[src/rtl/cmp_debounce_counter.sv]
// Debounces the comparator's G/E/L class: a new relation commits only after HOLD consecutive
// valid samples. Counts commits per class and flags malformed flag combinations.
module cmp_debounce_counter #(
  parameter int unsigned HOLD = 4,
  parameter int unsigned CW   = 8
) (
  input  logic          clk,
  input  logic          rst_n,
  input  logic          in_valid,
  input  logic          G,
  input  logic          E,
  input  logic          L,
  input  logic          clr,
  output logic [1:0]    state,
  output logic          state_valid,
  output logic          change,
  output logic [CW-1:0] gt_count,
  output logic [CW-1:0] eq_count,
  output logic [CW-1:0] lt_count,
  output logic          err
);

  localparam int unsigned RW = (HOLD < 1) ? 1 : $clog2(HOLD + 1);

  localparam logic [1:0] ClsEq = 2'b00;
  localparam logic [1:0] ClsGt = 2'b01;
  localparam logic [1:0] ClsLt = 2'b10;

  logic [1:0]    state_q, state_d;
  logic          state_valid_q, state_valid_d;
  logic          change_q, change_d;
  logic [1:0]    cand_q, cand_d;
  logic [RW-1:0] run_q, run_d;
  logic [CW-1:0] gt_q, gt_d, eq_q, eq_d, lt_q, lt_d;
  logic          err_q, err_d;

  logic [1:0]    cls;
  logic          legal;
  logic [RW-1:0] run_nxt;

  always_comb begin
    cls   = ClsEq;
    legal = 1'b0;
    case ({G, E, L})
      3'b100:  begin cls = ClsGt; legal = 1'b1; end
      3'b010:  begin cls = ClsEq; legal = 1'b1; end
      3'b001:  begin cls = ClsLt; legal = 1'b1; end
      default: begin cls = ClsEq; legal = 1'b0; end
    endcase
  end

  // A run only continues if the candidate matches and progress has actually been made.
  assign run_nxt = (cls == cand_q && run_q != '0) ? run_q + RW'(1) : RW'(1);

  always_comb begin
    state_d       = state_q;
    state_valid_d = state_valid_q;
    change_d      = 1'b0;
    cand_d        = cand_q;
    run_d         = run_q;
    gt_d          = gt_q;
    eq_d          = eq_q;
    lt_d          = lt_q;
    err_d         = err_q;

    if (clr) begin
      state_d       = ClsEq;
      state_valid_d = 1'b0;
      cand_d        = ClsEq;
      run_d         = '0;
      gt_d          = '0;
      eq_d          = '0;
      lt_d          = '0;
      err_d         = 1'b0;
    end else if (in_valid) begin
      if (!legal) begin
        err_d = 1'b1;
        run_d = '0;
      end else if (state_valid_q && cls == state_q) begin
        run_d = '0;
      end else begin
        cand_d = cls;
        if (run_nxt == RW'(HOLD)) begin
          state_d       = cls;
          state_valid_d = 1'b1;
          change_d      = 1'b1;
          run_d         = '0;
          case (cls)
            ClsGt:   if (gt_q != '1) gt_d = gt_q + CW'(1);
            ClsLt:   if (lt_q != '1) lt_d = lt_q + CW'(1);
            default: if (eq_q != '1) eq_d = eq_q + CW'(1);
          endcase
        end else begin
          run_d = run_nxt;
        end
      end
    end
  end

  always_ff @(posedge clk or negedge rst_n) begin
    if (!rst_n) begin
      state_q       <= ClsEq;
      state_valid_q <= 1'b0;
      change_q      <= 1'b0;
      cand_q        <= ClsEq;
      run_q         <= '0;
      gt_q          <= '0;
      eq_q          <= '0;
      lt_q          <= '0;
      err_q         <= 1'b0;
    end else begin
      state_q       <= state_d;
      state_valid_q <= state_valid_d;
      change_q      <= change_d;
      cand_q        <= cand_d;
      run_q         <= run_d;
      gt_q          <= gt_d;
      eq_q          <= eq_d;
      lt_q          <= lt_d;
      err_q         <= err_d;
    end
  end

  assign state       = state_q;
  assign state_valid = state_valid_q;
  assign change      = change_q;
  assign gt_count    = gt_q;
  assign eq_count    = eq_q;
  assign lt_count    = lt_q;
  assign err         = err_q;

endmodule

[config.mk]
export PLATFORM = ihp-sg13g2
export DESIGN_NAME = cmp_debounce_counter
export DESIGN_NICKNAME = d
export VERILOG_FILES = /design/src/rtl/cmp_debounce_counter.sv
export SDC_FILE = /design/constraint.sdc
export NUM_CORES = 1
export LEC_CHECK = 0
export BUFFER_PORTS_ARGS = -buffer_cell sg13g2_buf_4
export CORE_UTILIZATION = 56
export DETAILED_ROUTE_END_ITERATION = 7
export GPL_TIMING_DRIVEN = 1
export MAX_ROUTING_LAYER = Metal4
export PLACE_DENSITY = 0.81
export SLEW_MARGIN = 40
export SYNTH_ARGS = -nofsm -noshare
export SYNTH_HDL_FRONTEND = slang
export SYNTH_SLANG_ARGS = --single-unit
[constraint.sdc]
create_clock -name clk -period 1.6 [get_ports clk]
set_input_delay 0.4 -clock clk [delete_from_list [all_inputs] [get_ports clk]]
set_output_delay 0.4 -clock clk [all_outputs]
set_load 0.03 [all_outputs]
==> run_results.csv, run 1 <==
group,metric,value,unit
die,n_tap_cell,0,
sta,final.period_utilization,0.895,
flow_run,max_cap_viol_count,0,
clock_network,clock_tree_from_tritoncts,"built",
sta,tns,0,ps
cells_and_area,layout_commonest_cell,"buf_4",
critical_path,timing.critical_path.cells,"buf_4, nor2b_1, nor2b_1, nor2b_1, nand4_1, buf_2, nor3_1, mux2_1",
die,die_w,113,um
global_routing,grt_antenna_before_repair,0,
yosys,synthDominantCellAreaShare,0.493,
sta,finalSetupViolCount,0,
place,routability_driven_placement_congestion_ratio,0.585,
yosys,netlist-cell-type-count,28,
critical_path,gate_family_responsible_for_the_most_delay_along_the_worst_path,"simple AND/OR/NAND/NOR gates",
yosys,ys_seq_area_frac,0.493,
global_routing,maximum_number_of_pins_on_one_net_before_global_route_repair,9,
critical_path,timing.critical_path.mode_cell,"nor2b_1",
cells_and_area,area_delta_synth_final,24.3,%
yosys,yosys.area.top_type,"dfrbpq_1",
clock_network,cts.sinks,34,
critical_path,setup.worst_path.end_class,"flip-flop",
critical_path,crit_arrival,1540,ps
critical_path,worst_r2r_path_depth,8,
yosys,ys_ff_latch,34,
critical_path,crit_path_max_fanout,8,
cells_and_area,final_nets,293,
route,avgViaCountPerCell,6.05,
yosys,netlist_area,3380,sq um
clock_network,numCtsBuffers,9,
clock_network,cts_max_path_buffers,2,
cells_and_area,antenna_cells,0,
sta,final_max_slew_viol_count,0,
die,design.die.area,12700,sq um
yosys,mean_post_synth_cell_area,15.3,sq um
clock_network,clkTransAtPathRegs,40,ps
yosys,synth.yosys.warnings,1,
pwr,ir_drop,0.00380,V
worst_hold_path,worst_hold_path.num_cells,2,
clock_network,insertion_delay_of_the_later_clocked_pin_in_the_worst_skew_pair,220,ps
cells_and_area,layout-drive-gt1-share,0.172,
sta,timing_worst_slew_pin_value,223,ps
yosys,synthesized_instance_count,221,
die,die_height,113,um
route,detail_route.drc_violations,0,
die,io-pin-count,36,
critical_path,critical_path.max_stage_delay,190,ps
cells_and_area,layoutNonFillerInstCount,290,
yosys,yosys-top-cells-area,"dfrbpq_1 (49%), a21oi_1 (6.7%), o21ai_1 (5.1%), nand2_1 (4.9%), nand3_1 (3.2%)",
route,drt-wirelength-per-cell,22.3,um
cells_and_area,layout.cells.most_common_list,"buf_4 (45), dfrbpq_1 (34), a21oi_1 (25), buf_1 (25)",
clock_network,h-tree-depth,3,
critical_path,worst-path-stages,8,
sta,worst_slew_margin_rel,0.911,
critical_path,timing.critical_path.required,1700,ps
cells_and_area,layout.core_utilization,0.718,
route,drt_iter0_drc,125,
sta,post-route-min-period,1430,ps
route,drt_first_pass_iters,4,
critical_path,slowest_stage,"mux2_1",
yosys,synth_fp_nets,228,
sta,final-hold-violation-count,0,
die,core_rows,20,
clock_network,cts.hold.buffers_added,0,
sta,worst_hold_slack,280,ps
critical_path,cp_num_buf_inv,2,
route,routed-via-count,1754,
die,placeableCoreArea,5840,sq um
pwr,total_leakage_power,124,nW
yosys,synth_ff_type,"dfrbpq_1",
worst_hold_path,min_path_type,"flip-flop to flip-flop",
critical_path,critical_path.startpoint_type,"input port",
clock_network,clock_tree.root_cell,"buf_4",
clock_network,resized_gates_after_cts,0,
place,hpwl,4920,um
sta,clock-skew-final,4.90,ps
global_routing,groute.usage.overall,0.106,
pwr,totalPowerFinal,1.67,mW
place,port_buffers,35,
global_routing,first_global_vias,1727,
global_routing,first_pass_grt_wire_length,10700,um
sta,rsz0062_at_grt,"no",
sta,clock.fmax,699,MHz
critical_path,r2r_slack,220,ps
place,number_of_cells_in_the_design_after_placement,275,
clock_network,cts_setup_buffers,0,
outcome,status,"finished clean",
route,ant_nets,0,
pwr,power_density,398,nW/um^2
sta,fanout_violations,0,
critical_path,path_class,"input port to flip-flop",
global_routing,grt_overflow,0,
die,start_util,0.578,
cells_and_area,fill_cell_instance_count_of_the_final_layout,289,
route,wirelength,6470,um
==> worst paths after layout <==
| path | from | to |
|---|---|---|
| max | G | gt_count[5] |
| min | run_q[2] | run_q[2] |
| max reg2reg | state[1] | gt_count[5] |
| min reg2reg | run_q[2] | run_q[2] |
| max in group asynchronous | rst_n | run_q[2] |
| min in group asynchronous | rst_n | run_q[0] |
==> area by class of cell <==
type                       instances  area (sq um)  area share
clock inverter                     6          32.7     0.00778
clock buffer                       9           131      0.0311
timing repair buffer              65           755       0.180
inverter                          17          92.5      0.0220
sequential                        34          1670       0.397
multi-input combinational        159          1520       0.362
==> metrics by stage <==
| stage | area (sq um) | setup WS (ps) |
|---|---|---|
| 6_report | 4200 | 169 |
| 5_1_grt | 4200 | 87.3 |
| 4_1_cts | 4200 | 179 |
| 3_5_place_dp | 4030 | -49.3 |
| 3_3_place_gp | 4030 | 22.9 |
| 2_1_floorplan | 3380 | 137 |
==> registers in the layout, indices dropped and copies added, names as in the netlist <==
name / cells
err: 1
run_q: 3
gt_count: 8
lt_count: 8
cand_q: 2
state: 2
eq_count: 8
state_valid: 1
change: 1
==> synthesized netlist by cell type (3+ instances only) <==
| cell type | count |
|---|---|
| a21oi_1 | 25 |
| and4_1 | 3 |
| xnor2_1 | 3 |
| or3_1 | 8 |
| inv_1 | 17 |
| dfrbpq_1 | 34 |
| o21ai_1 | 19 |
| nand3_1 | 12 |
| mux2_1 | 3 |
| and2_1 | 3 |
| nor2_1 | 14 |
| nand2b_1 | 4 |
| buf_1 | 7 |
| nor3_1 | 9 |
| nor2b_1 | 12 |
| nand4_1 | 8 |
| nand2_1 | 23 |
==> worst register-to-register path, stage by stage, from the launching register on <==
cell and delay, ps:
dfrbpq_1 220, nand2b_1 100, o21ai_1 70, a221oi_1 170, buf_4 160, nand4_1 90, buf_2 140, nor3_1 130
mux2_1 190
==> power breakdown <==
| group | switching [mW] | total, mW | internal (mW) |
|---|---|---|---|
| Clock | 0.210 | 0.427 | 0.217 |
| Sequential | 0.00216 | 1.15 | 1.15 |
| Combinational | 0.0532 | 0.0885 | 0.0353 |
==> cell families (layout without fill, tap and decap cells) <==
family / count (synthesis) / after routing / synth area share
flops: 34 / 34 / 0.493
compound gates: 47 / 47 / 0.129
simple gates: 104 / 104 / 0.284
xor+xnor: 5 / 5 / 0.0215
buf+inv: 28 / 97 / 0.0564
mux: 3 / 3 / 0.0161
==> per-layer routing <==
layer	global-route usage	up-vias	wire length, um
Metal2	0.214	787	3650
Metal4	0.00153	0	213
Metal5	-	-	0
Metal3	0.105	40	2610
Metal1	-	927	-
(Power assumes the default switching activity.)
==> run 2, diff against run 1 <==
==> constraint.sdc (replaced) <==
create_clock -name clk -period 1.33 [get_ports clk]
set_input_delay 0.3325 -clock clk [delete_from_list [all_inputs] [get_ports clk]]
set_output_delay 0.3325 -clock clk [all_outputs]
set_load 0.03 [all_outputs]
==> run 2 against run 1 <==
Compared with the run above: non-clock buffer count increased by 20; register-to-register slack worse by 130 ps; clock power up 21%; critical path depth grew 1; combinational power grew 30%; clock-buffer cell count unchanged; largest cell class unchanged; highest routed layer unchanged.
==> run_results.csv, run 2 (synthesized netlist as in run 1, its figures left out) <==
group,metric,value,unit
route,drt_iter0_drc,67,
critical_path,slowest_stage,"dfrbpq_2",
global_routing,maximum_number_of_pins_on_one_net_before_global_route_repair,9,
global_routing,first_global_vias,1770,
sta,finalSetupViolCount,0,
clock_network,clkTransAtPathRegs,40,ps
critical_path,crit_path_max_fanout,8,
global_routing,first_pass_grt_wire_length,10300,um
cells_and_area,antenna_cells,0,
critical_path,timing.critical_path.required,1430,ps
sta,rsz0062_at_grt,"yes",
worst_hold_path,holdCritStartpoint,"clr",
clock_network,insertion_delay_of_the_later_clocked_pin_in_the_worst_skew_pair,220,ps
pwr,totalPowerFinal,2.02,mW
cells_and_area,layout.cells.most_common_list,"buf_4 (47), buf_1 (40), dfrbpq_1 (31)",
worst_hold_path,min_path_type,"input port to flip-flop",
critical_path,timing.critical_path.cells,"nand3b_1, nand3_1, a221oi_1, buf_2, nand4_1, buf_4, buf_1, o21ai_1, a21oi_1",
route,detail_route.drc_violations,0,
cells_and_area,final_design_area_excluding_fillers,4400,sq um
clock_network,clock_tree.root_cell,"buf_4",
sta,final-hold-violation-count,0,
critical_path,r2r-start,"state[0]",
sta,final.period_utilization,0.931,
pwr,power_density,459,nW/um^2
die,placeableCoreArea,5840,sq um
cells_and_area,area_delta_synth_final,30.4,%
global_routing,groute.usage.overall,0.102,
worst_hold_path,worst_hold_path.num_cells,2,
pwr,share_comb_of_total_power,0.057,
cells_and_area,final_nets,313,
route,drt_first_pass_iters,4,
pwr,p_sw_frac,0.161,
die,start_util,0.578,
place,hpwl,4900,um
place,routability_driven_placement_congestion_ratio,0.579,
critical_path,setup.worst_path.end_class,"flip-flop",
cells_and_area,layout-drive-gt1-share,0.203,
sta,tns,0,ps
sta,clock.fmax,807,MHz
route,wirelength,6380,um
place,port_buffers,35,
route,drt-wirelength-per-cell,20.6,um
global_routing,grt_antenna_before_repair,0,
place,number_of_cells_in_the_design_after_placement,292,
route,ant_nets,0,
sta,worst_hold_slack,259,ps
clock_network,cts.sinks,34,
critical_path,critical_path.startpoint_type,"flip-flop",
sta,worst_slew_margin_rel,0.910,
route,routed-via-count,1785,
die,io-pin-count,36,
clock_network,clock_tree_from_tritoncts,"built",
clock_network,h-tree-depth,3,
clock_network,numCtsBuffers,9,
pwr,ir_drop,0.00287,V
critical_path,crit_arrival,1340,ps
die,n_tap_cell,0,
clock_network,cts_max_path_buffers,2,
critical_path,critical_path.max_stage_delay,200,ps
critical_path,path_class,"flip-flop to flip-flop",
outcome,status,"finished clean",
die,die_height,113,um
sta,final_max_slew_viol_count,0,
sta,timing_worst_slew_pin_value,225,ps
place,post_dp_cell_area,4190,sq um
pwr,p_seq_frac,0.687,
critical_path,critPathLaunch,"state[0]",
die,design.die.area,12700,sq um
critical_path,worst_r2r_path_depth,9,
cells_and_area,layoutNonFillerInstCount,310,
flow_run,max_cap_viol_count,0,
sta,fanout_violations,0,
pwr,power_switching,0.325,mW
cells_and_area,layout_commonest_cell,"buf_4",
die,core_rows,20,
cells_and_area,fill_cell_instance_count_of_the_final_layout,273,
cells_and_area,layout.core_utilization,0.754,
pwr,cellInternalPower,1.70,mW
die,die_w,113,um
sta,clock-skew-final,4.26,ps
route,avgViaCountPerCell,5.76,
pwr,total_leakage_power,115,nW
place,placement.setup.worst_slack,-120,ps
global_routing,grt_overflow,0,
sta,setup_ws,91.5,ps
sta,post-route-min-period,1240,ps
pwr,share_clk_of_total_power,0.256,
[run 2: final timing paths]
| path | to | slack, ps |
|---|---|---|
| setup / recovery | gt_count[1] | 90 |
| min in group asynchronous | cand_q[1] | 320 |
| setup reg to reg | gt_count[1] | 90 |
| hold / removal | eq_count[4] | 260 |
| max in group asynchronous | state_valid | 720 |
| hold reg to reg | run_q[2] | 290 |
[run 2: area by class of cell]
cell class / instances / area, sq um / share of cell area
inverters: 17 / 92.5 / 0.0210
flip-flops and latches: 34 / 1670 / 0.379
repair buffers: 85 / 920 / 0.209
clock buffers: 9 / 131 / 0.0297
clock inverters: 6 / 32.7 / 0.00742
multi-input cells: 159 / 1560 / 0.354
[run 2: per-layer routing]
layer   track usage  wire (um)  vias to the layer above  part of all wire
Metal3        0.109       2780                       16              0.44
Metal4            0         28                        0            0.0044
Metal1            -          -                      963                 -
Metal5            -          0                        -                 0
Metal2        0.193       3570                      806              0.56
[run 2: critical path, delay by kind of cell, from the launching register on]
kind / cells / cell delay (ps)
compound gates: 3 / 310
buf+inv: 3 / 350
flops: 1 / 200
simple gates: 3 / 260
[run 2: timing repair]
| action | in CTS | in global routing |
|---|---|---|
| setup buffers | 0 | 3 |
| hold buffers | 0 | 0 |
| setup endpoints to repair | 0 | 20 |
| resized for setup | 0 | 7 |
| hold endpoints to repair | 0 | 0 |
[run 2: power by group through the flow]
stage	logic, mW	registers (mW)	clock network [mW]
after floorplan	0.0458	1.41	0
after global placement	0.110	1.40	0
after detailed placement	0.112	1.40	0
after CTS	0.113	1.39	0.523
after global routing	0.128	1.39	0.577
final	0.115	1.39	0.517
==> run 3, diff against run 2 <==
--- a/config.mk
+++ b/config.mk
@@ -9,8 +9,7 @@
 export CORE_UTILIZATION = 56
 export DETAILED_ROUTE_END_ITERATION = 7
 export GPL_TIMING_DRIVEN = 1
-export MAX_ROUTING_LAYER = Metal4
-export PLACE_DENSITY = 0.81
+export PLACE_DENSITY = 0.93
 export SLEW_MARGIN = 40
 export SYNTH_ARGS = -nofsm -noshare
 export SYNTH_HDL_FRONTEND = slang
==> run 3 against run 2 <==
Compared with the run above: the run now ends with setup timing unresolved; clock power increased by 2%; register-to-register slack got worse by 140 ps; clock skew increased by 5.4 ps; maximum frequency decreased by 12%; global-route usage decreased by 1.6 points; core utilization increased by 2.5 points; die area unchanged; sequential share of layout area decreased by 1.1 points.
==> run_results.csv, run 3 (synthesized netlist as in run 1, its figures left out) <==
group,metric,value,unit
outcome,status,"finished with violations",
outcome,violations,"setup timing",
route,drt_iter0_drc,161,
global_routing,grt_overflow,0,
critical_path,crit_arrival,1500,ps
sta,final.period_utilization,1.06,
route,detail_route.drc_violations,0,
worst_hold_path,worst_hold_path.num_cells,2,
clock_network,cts.hold.buffers_added,0,
cells_and_area,layout-drive-gt1-share,0.252,
clock_network,clock_tree.root_cell,"buf_4",
die,design.die.area,12700,sq um
die,io-pin-count,36,
pwr,totalPowerFinal,2.06,mW
clock_network,cts.sinks,34,
critical_path,timing.critical_path.required,1420,ps
critical_path,crit_path_max_fanout,6,
place,placement.setup.worst_slack,-219,ps
sta,clock.fmax,708,MHz
pwr,power_density,452,nW/um^2
critical_path,path_class,"input port to flip-flop",
critical_path,timing.critical_path.mode_cell,"buf_2",
place,hpwl,5150,um
sta,final_max_slew_viol_count,0,
route,routed-via-count,2060,
cells_and_area,final_design_area_excluding_fillers,4550,sq um
clock_network,h-tree-depth,3,
global_routing,first_pass_grt_wire_length,11900,um
critical_path,critical_path.startpoint_type,"input port",
worst_hold_path,min_path_type,"flip-flop to flip-flop",
die,core_rows,20,
worst_hold_path,worstHoldEndpoint,"err",
sta,tns,-849,ps
global_routing,first_global_vias,1881,
route,metal2_length,4430,um
sta,rsz0062_at_grt,"yes",
cells_and_area,final_nets,320,
flow_run,max_cap_viol_count,0,
die,die_w,113,um
global_routing,grt_antenna_before_repair,0,
cells_and_area,antenna_cells,0,
critical_path,setup.worst_path.end_class,"flip-flop",
place,routability_driven_placement_congestion_ratio,0.486,
route,drt-wirelength-per-cell,27.1,um
critical_path,rr_endpoint,"lt_count[3]",
cells_and_area,layout.cells.most_common_list,"buf_4 (48), buf_1 (43), dfrbpq_1 (29)",
sta,post-route-min-period,1410,ps
route,drt_first_pass_iters,4,
global_routing,maximum_number_of_pins_on_one_net_before_global_route_repair,9,
critical_path,r2r_slack,-50,ps
route,ant_nets,0,
critical_path,timing.critical_path.cells,"buf_4, nor2b_1, a22oi_1, o21ai_1, buf_2, buf_1, nand3_1, buf_2, or3_1, a21oi_1",
clock_network,clkTransAtPathRegs,40,ps
cells_and_area,layout_commonest_cell,"buf_4",
critical_path,slowest_stage,"buf_2",
sta,worst_slew_margin_rel,0.907,
clock_network,clock_tree_from_tritoncts,"built",
place,port_buffers,35,
sta,setup_ws,-82.2,ps
sta,fanout_violations,0,
worst_hold_path,holdCritStartpoint,"err",
cells_and_area,area_delta_synth_final,34.8,%
global_routing,groute.usage.overall,0.0854,
sta,timing_worst_slew_pin_value,233,ps
pwr,ir_drop,0.00235,V
route,wl_metal4,905,um
sta,final-hold-violation-count,0,
clock_network,numCtsBuffers,9,
sta,finalSetupViolCount,21,
route,wl_metal3,3270,um
critical_path,critical_path.max_stage_delay,140,ps
die,placeableCoreArea,5840,sq um
pwr,total_leakage_power,118,nW
critical_path,worst_r2r_path_depth,9,
route,wirelength,8600,um
clock_network,cts_max_path_buffers,2,
sta,clock-skew-final,9.66,ps
clock_network,insertion_delay_of_the_later_clocked_pin_in_the_worst_skew_pair,220,ps
critical_path,r2r-start,"cand_q[0]",
place,post_dp_cell_area,4150,sq um
die,die_height,113,um
route,avgViaCountPerCell,6.50,
die,n_tap_cell,0,
die,start_util,0.578,
[run 3: cell types whose count changed in the layout (fill, tap and decap cells not counted), moves of 2 or more]
cell,delta
nor2b_1,-5
nor3_2,+2
buf_8,+2
buf_1,+3
a21oi_2,+2
a21oi_1,-2
dfrbpq_1,-2
dfrbpq_2,+2
nor3_1,-2
nor2b_2,+5
[run 3: layer usage]
| metal | vias up | GRT usage | part of all wire |
|---|---|---|---|
| Metal1 | 975 | - | - |
| Metal2 | 968 | 0.242 | 0.51 |
| Metal3 | 117 | 0.112 | 0.38 |
| Metal4 | 0 | 0.00420 | 0.11 |
| Metal5 | - | 0 | 0 |
[run 3: how the worst max path moves through the flow]
stage	startpoint	end
floorplan	E	gt_count[5]
global placement	G	gt_count[5]
CTS	state[1]	gt_count[1]
finish	L	lt_count[3]
global route	L	eq_count[2]
detailed placement	G	gt_count[1]
[run 3: through the flow]
step | hold slack, ps | utilization | cells
2_1_floorplan | 253 | - | 221
3_3_place_gp | 269 | 0.710 | 287
3_5_place_dp | 283 | 0.710 | 287
4_1_cts | 295 | 0.753 | 310
5_1_grt | 301 | 0.779 | 317
6_report | 299 | 0.779 | 317
[run 3: timing repair]
action | 4_1_cts | 5_1_grt
setup buffers | 8 | 7
pin swaps | 4 | 10
gates resized for setup | 4 | 21
setup endpoints to repair | 7 | 26
[run 3: area by class of cell]
class	instances	area, sq um
Clock buffer	9	131
Clock inverter	6	32.7
Fill cell	224	1290
Inverter	17	92.5
Multi-Input combinational cell	159	1610
Sequential cell	34	1670
Timing Repair Buffer	92	1010
[run 3: power by group]
part           internal (mW)  switching [mW]
Sequential              1.39         0.00311
Combinational         0.0578          0.0808
Clock                  0.262           0.266
[run 3: critical path, delay by kind of cell]
family          cells  cell delay (ps)
simple gates        3              400
buf+inv             4              460
compound gates      3              300
